**src/rtl/gray_sweep_pkg.sv**
```systemverilog
// Shared types for the Gray-code hazard sweep sequencer.
package gray_sweep_pkg;

    typedef enum logic [1:0] {
        IDLE   = 2'd0,
        DWELL  = 2'd1,
        SAMPLE = 2'd2,
        DONE   = 2'd3
    } state_t;

    localparam int M_DEFAULT = 3;

endpackage

```
**src/rtl/gray_sweep_next.sv**
```systemverilog
// Combinational M-bit Gray successor: Gray -> binary, +1, -> Gray, wrapping naturally.
module gray_next
    import gray_sweep_pkg::*;
#(
    parameter int M = M_DEFAULT
) (
    input  logic [M-1:0] gray,
    output logic [M-1:0] succ
);

    logic [M-1:0] bin;
    logic [M-1:0] bin_inc;

    always_comb begin
        // NOTE: every variable gets a default at the top of always_comb so no path leaves it unassigned (no latch).
        bin     = '0;
        bin_inc = '0;
        succ    = '0;
        for (int i = 0; i < M; i++) begin
            bin[i] = ^(gray >> i);
        end
        bin_inc = bin + M'(1);
        succ    = bin_inc ^ (bin_inc >> 1);
    end

endmodule

```
**src/rtl/gray_sweep_ctrl.sv**
```systemverilog
// Gray-code hazard sweep sequencer: steps codes, dwells, samples hazard_in, reports results.
// Define HAZARD_STOP_EN to end the sweep at the first sampled hazard.
module gray_sweep_ctrl
    import gray_sweep_pkg::*;
#(
    parameter int M  = M_DEFAULT,
    parameter int SW = M + 1,
    parameter int DW = 4,
    parameter int CW = 4
) (
    input  logic          clk,
    input  logic          rst_n,
    input  logic          start,
    input  logic          abort,
    input  logic [SW-1:0] step_count,
    input  logic [DW-1:0] dwell,
    input  logic          hazard_in,
    output logic [M-1:0]  gray_code,
    output logic          gray_valid,
    output logic          busy,
    output logic          done,
    output logic          hazard_seen,
    output logic [M-1:0]  hazard_code,
    output logic [CW-1:0] hazard_cnt
);

`ifdef HAZARD_STOP_EN
    localparam bit STOP_ON_HAZARD = 1'b1;
`else
    localparam bit STOP_ON_HAZARD = 1'b0;
`endif

    state_t        state;
    logic [SW-1:0] step_q;
    logic [SW-1:0] step_cnt;
    logic [DW-1:0] dwell_q;
    logic [DW-1:0] dwell_cnt;
    logic [M-1:0]  gray_succ;
    logic [SW-1:0] step_nxt;
    logic          last_sample;

    gray_next #(.M(M)) u_next (
        .gray (gray_code),
        .succ (gray_succ)
    );

    assign step_nxt    = step_cnt + SW'(1);
    assign last_sample = (step_nxt == step_q) || (STOP_ON_HAZARD && hazard_in);

    // NOTE: sequential state uses non-blocking assignments so every register sees pre-edge values.
    always_ff @(posedge clk or negedge rst_n) begin
        if (!rst_n) begin
            state       <= IDLE;
            step_q      <= '0;
            step_cnt    <= '0;
            dwell_q     <= '0;
            dwell_cnt   <= '0;
            gray_code   <= '0;
            gray_valid  <= 1'b0;
            busy        <= 1'b0;
            done        <= 1'b0;
            hazard_seen <= 1'b0;
            hazard_code <= '0;
            hazard_cnt  <= '0;
        end else begin
            gray_valid <= 1'b0;
            done       <= 1'b0;
            case (state)
                IDLE: begin
                    if (start && !abort && step_count != '0) begin
                        state       <= DWELL;
                        busy        <= 1'b1;
                        gray_code   <= '0;
                        step_q      <= step_count;
                        step_cnt    <= '0;
                        dwell_q     <= dwell;
                        dwell_cnt   <= dwell;
                        hazard_seen <= 1'b0;
                        hazard_code <= '0;
                        hazard_cnt  <= '0;
                    end
                end
                DWELL: begin
                    if (abort) begin
                        state <= IDLE;
                        busy  <= 1'b0;
                    end else if (dwell_cnt == '0) begin
                        state      <= SAMPLE;
                        gray_valid <= 1'b1;
                    end else begin
                        dwell_cnt <= dwell_cnt - DW'(1);
                    end
                end
                SAMPLE: begin
                    if (abort) begin
                        state <= IDLE;
                        busy  <= 1'b0;
                    end else begin
                        if (hazard_in) begin
                            if (hazard_cnt != '1) hazard_cnt <= hazard_cnt + CW'(1);
                            if (!hazard_seen) begin
                                hazard_seen <= 1'b1;
                                hazard_code <= gray_code;
                            end
                        end
                        step_cnt <= step_nxt;
                        if (last_sample) begin
                            state <= DONE;
                            done  <= 1'b1;
                        end else begin
                            state     <= DWELL;
                            gray_code <= gray_succ;
                            dwell_cnt <= dwell_q;
                        end
                    end
                end
                DONE: begin
                    state <= IDLE;
                    busy  <= 1'b0;
                end
                default: begin
                    state <= IDLE;
                    busy  <= 1'b0;
                end
            endcase
        end
    end

endmodule

```
**config.mk**
```make
export PLATFORM = ihp-sg13g2
export DESIGN_NAME = gray_sweep_ctrl
export DESIGN_NICKNAME = d
export VERILOG_FILES = /design/src/rtl/gray_sweep_pkg.sv /design/src/rtl/gray_sweep_next.sv /design/src/rtl/gray_sweep_ctrl.sv
export SDC_FILE = /design/constraint.sdc
export NUM_CORES = 1
export LEC_CHECK = 0
export BUFFER_PORTS_ARGS = -buffer_cell sg13g2_buf_2
export CORE_ASPECT_RATIO = 0.8
export CORE_UTILIZATION = 30
export DETAILED_ROUTE_END_ITERATION = 16
export SYNTH_ARGS = -nofsm -noshare
export SYNTH_HDL_FRONTEND = slang
export SYNTH_HIERARCHICAL = 1
export SYNTH_SLANG_ARGS = --single-unit
```
**constraint.sdc**
```tcl
create_clock -name clk -period 1.7 [get_ports clk]
set_clock_uncertainty 0.2 [all_clocks]
set_input_delay 0.34 -clock clk [delete_from_list [all_inputs] [get_ports clk]]
set_output_delay 0.34 -clock clk [all_outputs]
set_load 0.02 [all_outputs]
```
Word level (Yosys, flattened, before mapping)
Index checks and enable logic that the tools add are counted.
{"block": "op_classes", "add_sub_neg": 4, "n_eq_ne": 15, "mux": 40, "n_bitwise": 1, "reduce_logical": 21}
{"op": "$mux 4", "n": 10}
{"op": "$mux 3", "n": 6}
{"op": "$ne 2x2->1 const B", "n": 8}
{"op": "$pmux 4 s2", "n": 2}
{"op": "$pmux 3 s2", "n": 2}
{"op": "$pmux 4 s3", "n": 1}
{"op": "$mux 1", "n": 11}
{"op": "$mux 2", "n": 5}
{"op": "$reduce_and 5->1", "n": 2}
{"op": "$reduce_xor 3->1", "n": 3}
{"op": "$add 4x1->4 const B", "n": 2}
{"op": "$pmux 2 s4", "n": 1}
{"op": "$reduce_and 4->1", "n": 2}
{"op": "$reduce_and 2->1", "n": 3}
{"op": "$reduce_and 6->1", "n": 1}
{"op": "$eq 2x2->1 const B", "n": 2}
{"op": "$eq 4x4->1", "n": 1}
{"op": "$logic_not 4->1", "n": 1}
{"op": "$ne 4x4->1 const B", "n": 1}
{"op": "$reduce_bool 4->1", "n": 1}
{"op": "$sub 4x1->4 const B", "n": 1}
{"op": "$add 3x1->3 const B", "n": 1}
{"op": "$ne 3x3->1 const B", "n": 1}
{"op": "$pmux 1 s3", "n": 1}
{"op": "other kinds (11)", "n": 12}
{"block": "word_totals", "reg_bits": 32, "out_inout_bits": 14}

Depth between registers and ports, before layout
Gate-level depths: netlist (run 1).
{"block": "logic_depth", "word_depth": 6, "mapped_depth": 7}

Modules after synthesis
Netlist (run 1), hierarchy kept.
{"module": "gray_sweep_ctrl", "n_inst": 1, "cells_per_inst": 169, "area_per_inst_um2": 3020.8}
{"module": "gray_next", "n_inst": 1, "cells_per_inst": 4, "area_per_inst_um2": 56.2}

Worst setup path before layout (run 1)
OpenSTA, ideal clock, no wires.
{"block": "synth_path", "kind": "input to register", "start": "in step_count[2]", "end": "reg gray_code[2]", "arrival_ps": 1090, "path_slack_ps": 287, "cell_stages": 6, "cell_sequence": "or4_1 and4_1 buf_4 nor2_2 a21o_2 mux2_1"}
{"block": "synth_via", "elab_chain_cells": 4}
{"element": "start: declaration", "line_no": "gray_sweep_ctrl.sv:15", "text": "input logic [SW-1:0] step_count,"}
{"element": "$reduce_bool 4->1", "line_no": "gray_sweep_ctrl.sv:70", "text": "if (start && !abort && step_count != '0) begin"}
{"element": "$logic_and 1x1->1", "line_no": "gray_sweep_ctrl.sv:70"}
{"element": "$ne 2x2->1 (no line)"}
{"element": "$reduce_and 4->1 (no line)"}
{"element": "end signal: assignment", "line_no": "gray_sweep_ctrl.sv:112", "text": "gray_code <= gray_succ;"}
{"element": "end: declaration", "line_no": "gray_sweep_ctrl.sv:18", "text": "output logic [M-1:0] gray_code,"}
No other way between the ends.
A chain may end at the register's enable or synchronous reset.

Worst setup path after layout (run 1)
{"block": "layout_path", "start": "reg state[1]", "end": "reg dwell_cnt[3]"}
{"block": "layout_via", "elab_chain_cells": 3, "elab_cells_between_ends": 11, "classes_between": "7 x eq/ne; 1 x mux; 3 x reduce/logical"}
{"element": "start: declaration", "line_no": "gray_sweep_ctrl.sv:33", "text": "state_t state;"}
{"element": "start signal: assignment", "line_no": "gray_sweep_ctrl.sv:53", "text": "state <= IDLE;"}
{"element": "start signal: assignment", "line_no": "gray_sweep_ctrl.sv:71", "text": "state <= DWELL;"}
{"element": "start signal: assignment", "line_no": "gray_sweep_ctrl.sv:85", "text": "state <= IDLE;"}
{"element": "$eq 2x1->1 (tied with other cells)", "line_no": "gray_sweep_ctrl.sv:68", "text": "case (state)"}
{"element": "$ne 2x2->1 (no line) / $reduce_bool 3->1 (equally long branches)"}
{"element": "$reduce_and 6->1 (no line)"}
{"element": "end signal: assignment", "line_no": "gray_sweep_ctrl.sv:77", "text": "dwell_cnt <= dwell;"}
{"element": "end signal: assignment", "line_no": "gray_sweep_ctrl.sv:91", "text": "dwell_cnt <= dwell_cnt - DW'(1);"}
{"element": "end signal: assignment", "line_no": "gray_sweep_ctrl.sv:113", "text": "dwell_cnt <= dwell_q;"}
{"element": "end: declaration", "line_no": "gray_sweep_ctrl.sv:37", "text": "logic [DW-1:0] dwell_cnt;"}
Parallel ways exist; a longest one is shown, timed or not.

==> results of run 1 <==
-- layout by cell type, fill, tap and decap left out --
cell type,n
nor2_1,12
nor2_2,2
xnor2_1,4
dfrbpq_1,32
o21ai_1,19
nor3_2,1
or3_1,1
nand2_1,11
nor2b_1,1
nor2b_2,1
or2_1,2
nand2b_1,8
buf_2,26
a21o_2,1
a21oi_1,13
buf_4,10
a21oi_2,3
a221oi_1,2
and4_1,1
a22oi_1,5
or4_1,1
a21o_1,3
nand4_1,2
buf_1,14
mux2_1,18
nor4_1,1
nor3_1,4
and2_1,5
nand3b_1,1
inv_1,6
nand2b_2,1
nand3_1,6
-- per-layer routing --
| metal | vias up | GRT usage | routed length (um) |
|---|---|---|---|
| Metal5 | - | 0 | 0 |
| Metal4 | 0 | 0 | 40 |
| Metal3 | 10 | 0.0781 | 2840 |
| Metal2 | 618 | 0.0997 | 2630 |
| Metal1 | 728 | - | - |
-- registers in the layout (all words and copies together), names as in the netlist --
register     count
dwell_cnt        4
dwell_q          4
hazard_cnt       4
step_cnt         4
step_q           4
gray_code        3
hazard_code      3
state            2
busy             1
done             1
gray_valid       1
hazard_seen      1
-- where the power goes --
group	total [mW]	switching (mW)	internal, mW
sequential	1.27	0.0727	1.20
combinational	0.353	0.166	0.187
clock	0.357	0.164	0.193
-- worst paths after layout --
check / startpoint / to / slack, ns / depth (start not counted)
worst max-delay path: state[1] / dwell_cnt[3] / 0.29 / 5
worst min-delay path: hazard_code[0] / hazard_code[0] / 0.11 / 2
worst max register to register: state[1] / dwell_cnt[3] / 0.29 / 5
worst min register to register: hazard_code[0] / hazard_code[0] / 0.11 / 2
max in group asynchronous: rst_n / gray_code[0] / 0.85 / 2
min in group asynchronous: rst_n / step_cnt[2] / 0.15 / 1
-- critical path, delay by kind of cell (launching register included) --
kind | cells | cell delay, ns
mux | 1 | 0.18
compound gates | 1 | 0.13
buf+inv | 1 | 0.17
simple gates | 2 | 0.36
flops | 1 | 0.25
-- cell type report --
class | count | area [um2]
fill | 653 | 6310
sequential | 32 | 1570
multi-input combinational | 129 | 1410
timing repair buffer | 41 | 352
clock buffer | 9 | 131
inverter | 6 | 32.7
-- through the flow --
step           hold WS, ns  utilization  power, mW
5_1_grt             0.0964        0.356       2.08
2_1_floorplan       0.0829            -       1.53
3_3_place_gp         0.102        0.343       1.63
6_report             0.110        0.356       1.98
3_5_place_dp         0.101        0.343       1.64
4_1_cts              0.102        0.356       2.00
-- kinds of logic (layout without fill, tap and decap cells) --
family,Yosys count,in the layout,share of synthesized area
simple gates,61,61,0.180
buf+inv,12,56,0.0324
compound gates,46,46,0.153
mux,18,18,0.106
xor+xnor,4,4,0.0189
flops,32,32,0.509
==> impl_metrics.toml, run 1 <==
[cells_and_area]
design_area_um2 = 3490
stdcell_count = 217
area_delta_synth_final_pct = 13.5
drive_above_1_share = 0.207
antennaDiodeCount = 0
nets = 232

[floorplan]
die_area_um2 = 18600
coreArea_um2 = 9810
rows = 23
die_w_um = 148
ioPinCount = 27
tap_cells = 0
start_util = 0.314
die_h_um = 126

[flow_run]
maxCapViolCount = 0

[placed_design]
gp_congestion = 0.470
portBuffers = 26
dp.final_hpwl_mm = 4.34
pre_cts_ws_ns = 0.144
dpl_cell_area_um2 = 3360
dp_cells = 208

[sta]
max_slew_margin = 0.904
hold_viol = 0
min_period_ns = 1.41
fin_ws_ns = 0.290
post-route-period-util = 0.830
setup_tns_ns = 0
fmax_mhz = 709
setup_viol = 0
rsz0062_at_grt = "no"
slew_viol_final = 0
tightestPinTransition_ns = 0.241
drv_fanout = 0

[setup_path]
startpoint_type = "register"
crit_chain = "inv_1, and4_1, nor3_2, a21oi_2, mux2_1"
cpMaxStageDelayCell = "and4_1"
slowest_delay_ns = 0.27
cp_max_fo = 8
worstSetupPathType = "reg2reg"
end_kind = "register"
worstPathArrival_ns = 1.32
cp.required_ns = 1.61

[logic_synthesis]
synthCells = 173
ys_seq_elements = 32
synth_top_area_frac = 0.509
seq_area_frac_synth = 0.509
synth_most_common_cell = "dfrbpq_1"
yosys_warnings = 4
syn_area_um2 = 3080
synth_area_leaders = "dfrbpq_1 51%, mux2_1 11%, o21ai_1 5.6%"
yosys_most_used_dff = "dfrbpq_1"
syn_nets = 186
yosys-top-cells-count = "32 x dfrbpq_1, 19 x o21ai_1, 18 x mux2_1"
yosys.area.top_type = "dfrbpq_1"
synth_cell_types = 32
syn_area_per_cell_um2 = 17.8

[cts]
cts.clk_slew.worst_paths_ns = 0.04
cts_root_buf = "buf_4"
numCtsBuffers = 9
clk_path_buf_depth = 2
cts_tree = "built"
hold_buffers = 0
h-tree-depth = 3
clock_latency_ns = 0.22
cts_setup_buffers = 0
ctsResizeCount = 0
cts_sinks = 32

[detailed_routing]
drt_iter0_drc = 67
drtPass1Iterations = 4
routed_via_density = 6.25
ant_nets = 0
vias = 1356
avgRoutedWirePerCell_um = 25.4
drt_wl_total_mm = 5.51
drc = 0

[global_route]
gr-usage-all-layers = 0.0439
grt_pass1_wl_mm = 8.81
grt_pass1_vias = 1417
antenna_found_initial = 0
grt_start_max_net_pins = 9
grt-ovfl-total = 0

[power_and_ir_drop]
power_density_nw_per_um2 = 568
p_leak_nw = 407
irDropWorstVdd_mv = 3.51

[status]
status = "finished, final reports clean"

[min_path]
hp-class = "reg2reg"
Power figures use the tool's default switching activity.
==> run 2, diff against run 1 <==
==> constraint.sdc (replaced) <==
create_clock -name clk -period 1.38 [get_ports clk]
set_clock_uncertainty 0.2 [all_clocks]
set_input_delay 0.276 -clock clk [delete_from_list [all_inputs] [get_ports clk]]
set_output_delay 0.276 -clock clk [all_outputs]
set_load 0.02 [all_outputs]
==> impl_metrics.toml, run 2 (same netlist as run 1, synthesis figures left out) <==
[sta]
fin_ws_ns = 0.0491
setup_viol = 0
hold_viol = 0
drv_fanout = 0
tightestPinTransition_ns = 0.214
slew_viol_final = 0
post-route-period-util = 0.964
max_slew_margin = 0.915
min_period_ns = 1.33
fmax_mhz = 751

[detailed_routing]
route.metal3.wl_mm = 2.80
metal4_wirelength_um = 45
vias = 1366
drtPass1Iterations = 4
ant_nets = 0
avgRoutedWirePerCell_um = 23.9
routed_via_density = 5.91
drt_iter0_drc = 77
drt-metal2-wl_mm = 2.69
drc = 0
drt_wl_total_mm = 5.53

[placed_design]
gp_congestion = 0.470
dp_cells = 221
dp.final_hpwl_mm = 4.34
pre_cts_ws_ns = -0.0622
portBuffers = 26
dpl_cell_area_um2 = 3460

[cells_and_area]
fillers = 634
drive_above_1_share = 0.229
area_delta_synth_final_pct = 17.2
final_cell_mix = "32 x buf_2, 30 x dfrbpq_1, 23 x buf_1"
stdcell_count = 231
utilization = 0.368
design_area_um2 = 3610
antennaDiodeCount = 0
nets = 246
final_common_cell = "buf_2"

[cts]
numCtsBuffers = 9
cts_root_buf = "buf_4"
clk_path_buf_depth = 2
h-tree-depth = 3
cts_sinks = 32
clock_latency_ns = 0.23
cts.clk_slew.worst_paths_ns = 0.04
cts_tree = "built"

[global_route]
grt_pass1_wl_mm = 8.76
antenna_found_initial = 0
grt_start_max_net_pins = 9
grt_pass1_vias = 1491
grt-ovfl-total = 0
gr-usage-all-layers = 0.0431

[floorplan]
die_area_um2 = 18600
start_util = 0.314
coreArea_um2 = 9810
die_h_um = 126
tap_cells = 0
die_w_um = 148
rows = 23
ioPinCount = 27

[power_and_ir_drop]
irDropWorstVdd_mv = 8.61
p_leak_nw = 403
power_mw = 2.49
power_density_nw_per_um2 = 689

[setup_path]
startpoint_type = "register"
worstPathArrival_ns = 1.24
cp.required_ns = 1.29
cp_max_fo = 3
worstSetupPathType = "reg2reg"
end_kind = "register"

[min_path]
hp-class = "in2reg"

[flow_run]
maxCapViolCount = 0

[status]
status = "finished, final reports clean"
==> run 2: cell types whose count changed in the layout (fill, tap and decap cells not counted) <==
cell	previous run	this run
buf_1	14	23
buf_2	26	32
buf_4	10	9
dfrbpq_1	32	30
dfrbpq_2	0	2
nand2b_1	8	7
nand2b_2	1	2
==> run 2: worst max-delay path, stage by stage, from the launching register on <==
cell,delay [ns]
dfrbpq_2,0.19
xnor2_1,0.13
mux2_1,0.19
o21ai_1,0.09
buf_2,0.12
a21o_2,0.13
mux2_1,0.16
==> run 2: final cells by class <==
type                       instances  area [um2]  share of cell area
sequential                        32        1570               0.436
multi-input combinational        129        1420               0.392
timing repair buffer              55         457               0.127
clock buffer                       9         131              0.0362
inverter                           6        32.7             0.00905
==> run 2: what timing repair did <==
action,CTS,global route
setup buffers,1,0
hold buffers,0,0
gates resized for setup,0,4
pin swaps,1,1
setup endpoints to repair,1,6
==> run 2: report_power, final <==
part	internal, mW	total, mW	switching, mW
sequential	1.48	1.57	0.0957
clock	0.238	0.453	0.215
combinational	0.247	0.458	0.211
total	1.96	2.49	0.521
==> run 2: stage by stage <==
stage / setup TNS (ns) / hold WS, ns
after CTS: 0 / 0.0355
after global placement: -0.0931 / 0.0962
final: 0 / 0.0447
after global routing: -0.000184 / 0.0348
after floorplan: 0 / 0.0829
after detailed placement: -0.362 / 0.100
==> run 2: final timing paths <==
check,startpoint,to,slack [ns],cells past startpoint
worst max-delay path,step_q[3],gray_code[2],0.05,6
worst min-delay path,step_count[1],step_q[1],0.04,2
worst max register to register,step_q[3],gray_code[2],0.05,6
worst min register to register,step_cnt[3],step_cnt[3],0.10,1
max in group asynchronous,rst_n,busy,0.61,2
min in group asynchronous,rst_n,step_cnt[3],0.09,1
==> run 2: routing by layer <==
layer / part of all wire / track usage
Metal2: 0.49 / 0.0953
Metal3: 0.51 / 0.0787
Metal4: 0.0081 / 0
Metal5: 0 / 0
==> run 3, diff against run 2 <==
--- a/config.mk
+++ b/config.mk
@@ -9,6 +9,7 @@
 export CORE_ASPECT_RATIO = 0.8
 export CORE_UTILIZATION = 30
 export DETAILED_ROUTE_END_ITERATION = 16
+export HOLD_SLACK_MARGIN = 0.15
 export SYNTH_ARGS = -nofsm -noshare
 export SYNTH_HDL_FRONTEND = slang
 export SYNTH_HIERARCHICAL = 1
==> impl_metrics.toml, run 3 (same netlist as run 1, synthesis figures left out) <==
[cells_and_area]
final_common_cell = "buf_2"
fillers = 616
register_area_um2 = 1570
final_cell_mix = "32 x buf_2, 31 x dfrbpq_1, 27 x dlygate4sd3_1"
area_delta_synth_final_pct = 31.5
utilization = 0.413
antennaDiodeCount = 0
multiInputGateArea_um2 = 1420
drive_above_1_share = 0.202
nets = 273

[detailed_routing]
drt_wl_total_mm = 5.90
route.metal3.wl_mm = 2.92
avgRoutedWirePerCell_um = 22.9
vias = 1471
drt_iter0_drc = 73
metal4_wirelength_um = 62
drc = 0
drtPass1Iterations = 4
routed_via_density = 5.70
ant_nets = 0
drt-metal2-wl_mm = 2.93

[setup_path]
worstSetupPathType = "reg2reg"
end_kind = "register"
startpoint_type = "register"
cp_max_fo = 3
worstPathArrival_ns = 1.23
cp.required_ns = 1.29

[sta]
tightestPinTransition_ns = 0.213
fmax_mhz = 760
timing.hold.ws_ns = 0.153
max_slew_margin = 0.915
min_period_ns = 1.32
setup_tns_ns = 0
drv_fanout = 0
hold_viol = 0
post-route-period-util = 0.953
slew_viol_final = 0
setup_viol = 0

[status]
status = "finished, final reports clean"

[floorplan]
tap_cells = 0
die_h_um = 126
coreArea_um2 = 9810
die_area_um2 = 18600
ioPinCount = 27
start_util = 0.314
die_w_um = 148
rows = 23

[placed_design]
gp_congestion = 0.470
portBuffers = 26
dp.final_hpwl_mm = 4.34

[global_route]
grt_start_max_net_pins = 9
antenna_found_initial = 0
gr-usage-all-layers = 0.0462
grt-ovfl-total = 0
grt_pass1_wl_mm = 9.53
grt_pass1_vias = 1623

[cts]
cts_sinks = 32
clk_path_buf_depth = 2
cts_root_buf = "buf_4"
cts.clk_slew.worst_paths_ns = 0.04
numCtsBuffers = 9
h-tree-depth = 3
clock_latency_ns = 0.23
cts_tree = "built"

[power_and_ir_drop]
irDropWorstVdd_mv = 8.50
power_mw = 2.63
p_leak_nw = 383
power_density_nw_per_um2 = 649

[min_path]
hp-class = "reg2reg"

[flow_run]
maxCapViolCount = 0
run 3: cell count changes in the layout (fill, tap and decap cells not counted), sizes merged:
| cell | before | now |
|---|---|---|
| dlygate4sd3 | 0 | 27 |
run 3: critical path, stage by stage (launching register included):
cell	delay, ns
dfrbpq_2	0.19
xnor2_1	0.13
mux2_1	0.19
o21ai_1	0.09
buf_2	0.12
a21o_2	0.13
mux2_1	0.16
run 3: metrics by stage:
step | cell area, um2 | std cells | setup slack [ns]
6_report | 4050 | 258 | 0.0650
5_1_grt | 4050 | 258 | -0.000184
4_1_cts | 4040 | 258 | 0.0589
3_5_place_dp | 3460 | 221 | -0.0622
3_3_place_gp | 3460 | 221 | -0.0217
2_1_floorplan | 3080 | 173 | 0.0313
run 3: area by class of cell:
class | count | area share
Clock buffer | 9 | 0.0323
Inverter | 6 | 0.00807
Multi-Input combinational cell | 129 | 0.350
Sequential cell | 32 | 0.388
Timing Repair Buffer | 82 | 0.222
run 3: repair_timing:
| action | 4_1_cts | 5_1_grt |
|---|---|---|
| setup endpoints to repair | 1 | 6 |
| resized for setup | 0 | 3 |
| hold buffers | 27 | 0 |
| setup buffers | 1 | 0 |
| pin swaps | 1 | 2 |
| hold endpoints to repair | 21 | 0 |
run 3: worst paths after layout:
check / startpoint / endpoint / slack, ns / depth (start not counted)
setup / recovery: step_q[3] / gray_code[2] / 0.06 / 6
setup reg to reg: step_q[3] / gray_code[2] / 0.06 / 6
hold / removal: step_cnt[2] / step_cnt[2] / 0.15 / 2
hold reg to reg: step_cnt[2] / step_cnt[2] / 0.15 / 2
min in group asynchronous: rst_n / hazard_seen / 0.45 / 2
max in group asynchronous: rst_n / dwell_q[3] / 0.25 / 3
run 3: power breakdown:
| part | internal, mW | switching (mW) | total, mW |
|---|---|---|---|
| combinational | 0.374 | 0.232 | 0.606 |
| sequential | 1.48 | 0.0894 | 1.57 |
| clock | 0.238 | 0.215 | 0.453 |
| total | 2.09 | 0.536 | 2.63 |
run 3: per-layer routing:
metal   part of all wire  vias up  track usage
Metal2              0.50      639        0.105
Metal3              0.49       20       0.0816
Metal5                 0        -            0
Metal4             0.011        0            0
Metal1                 -      812            -
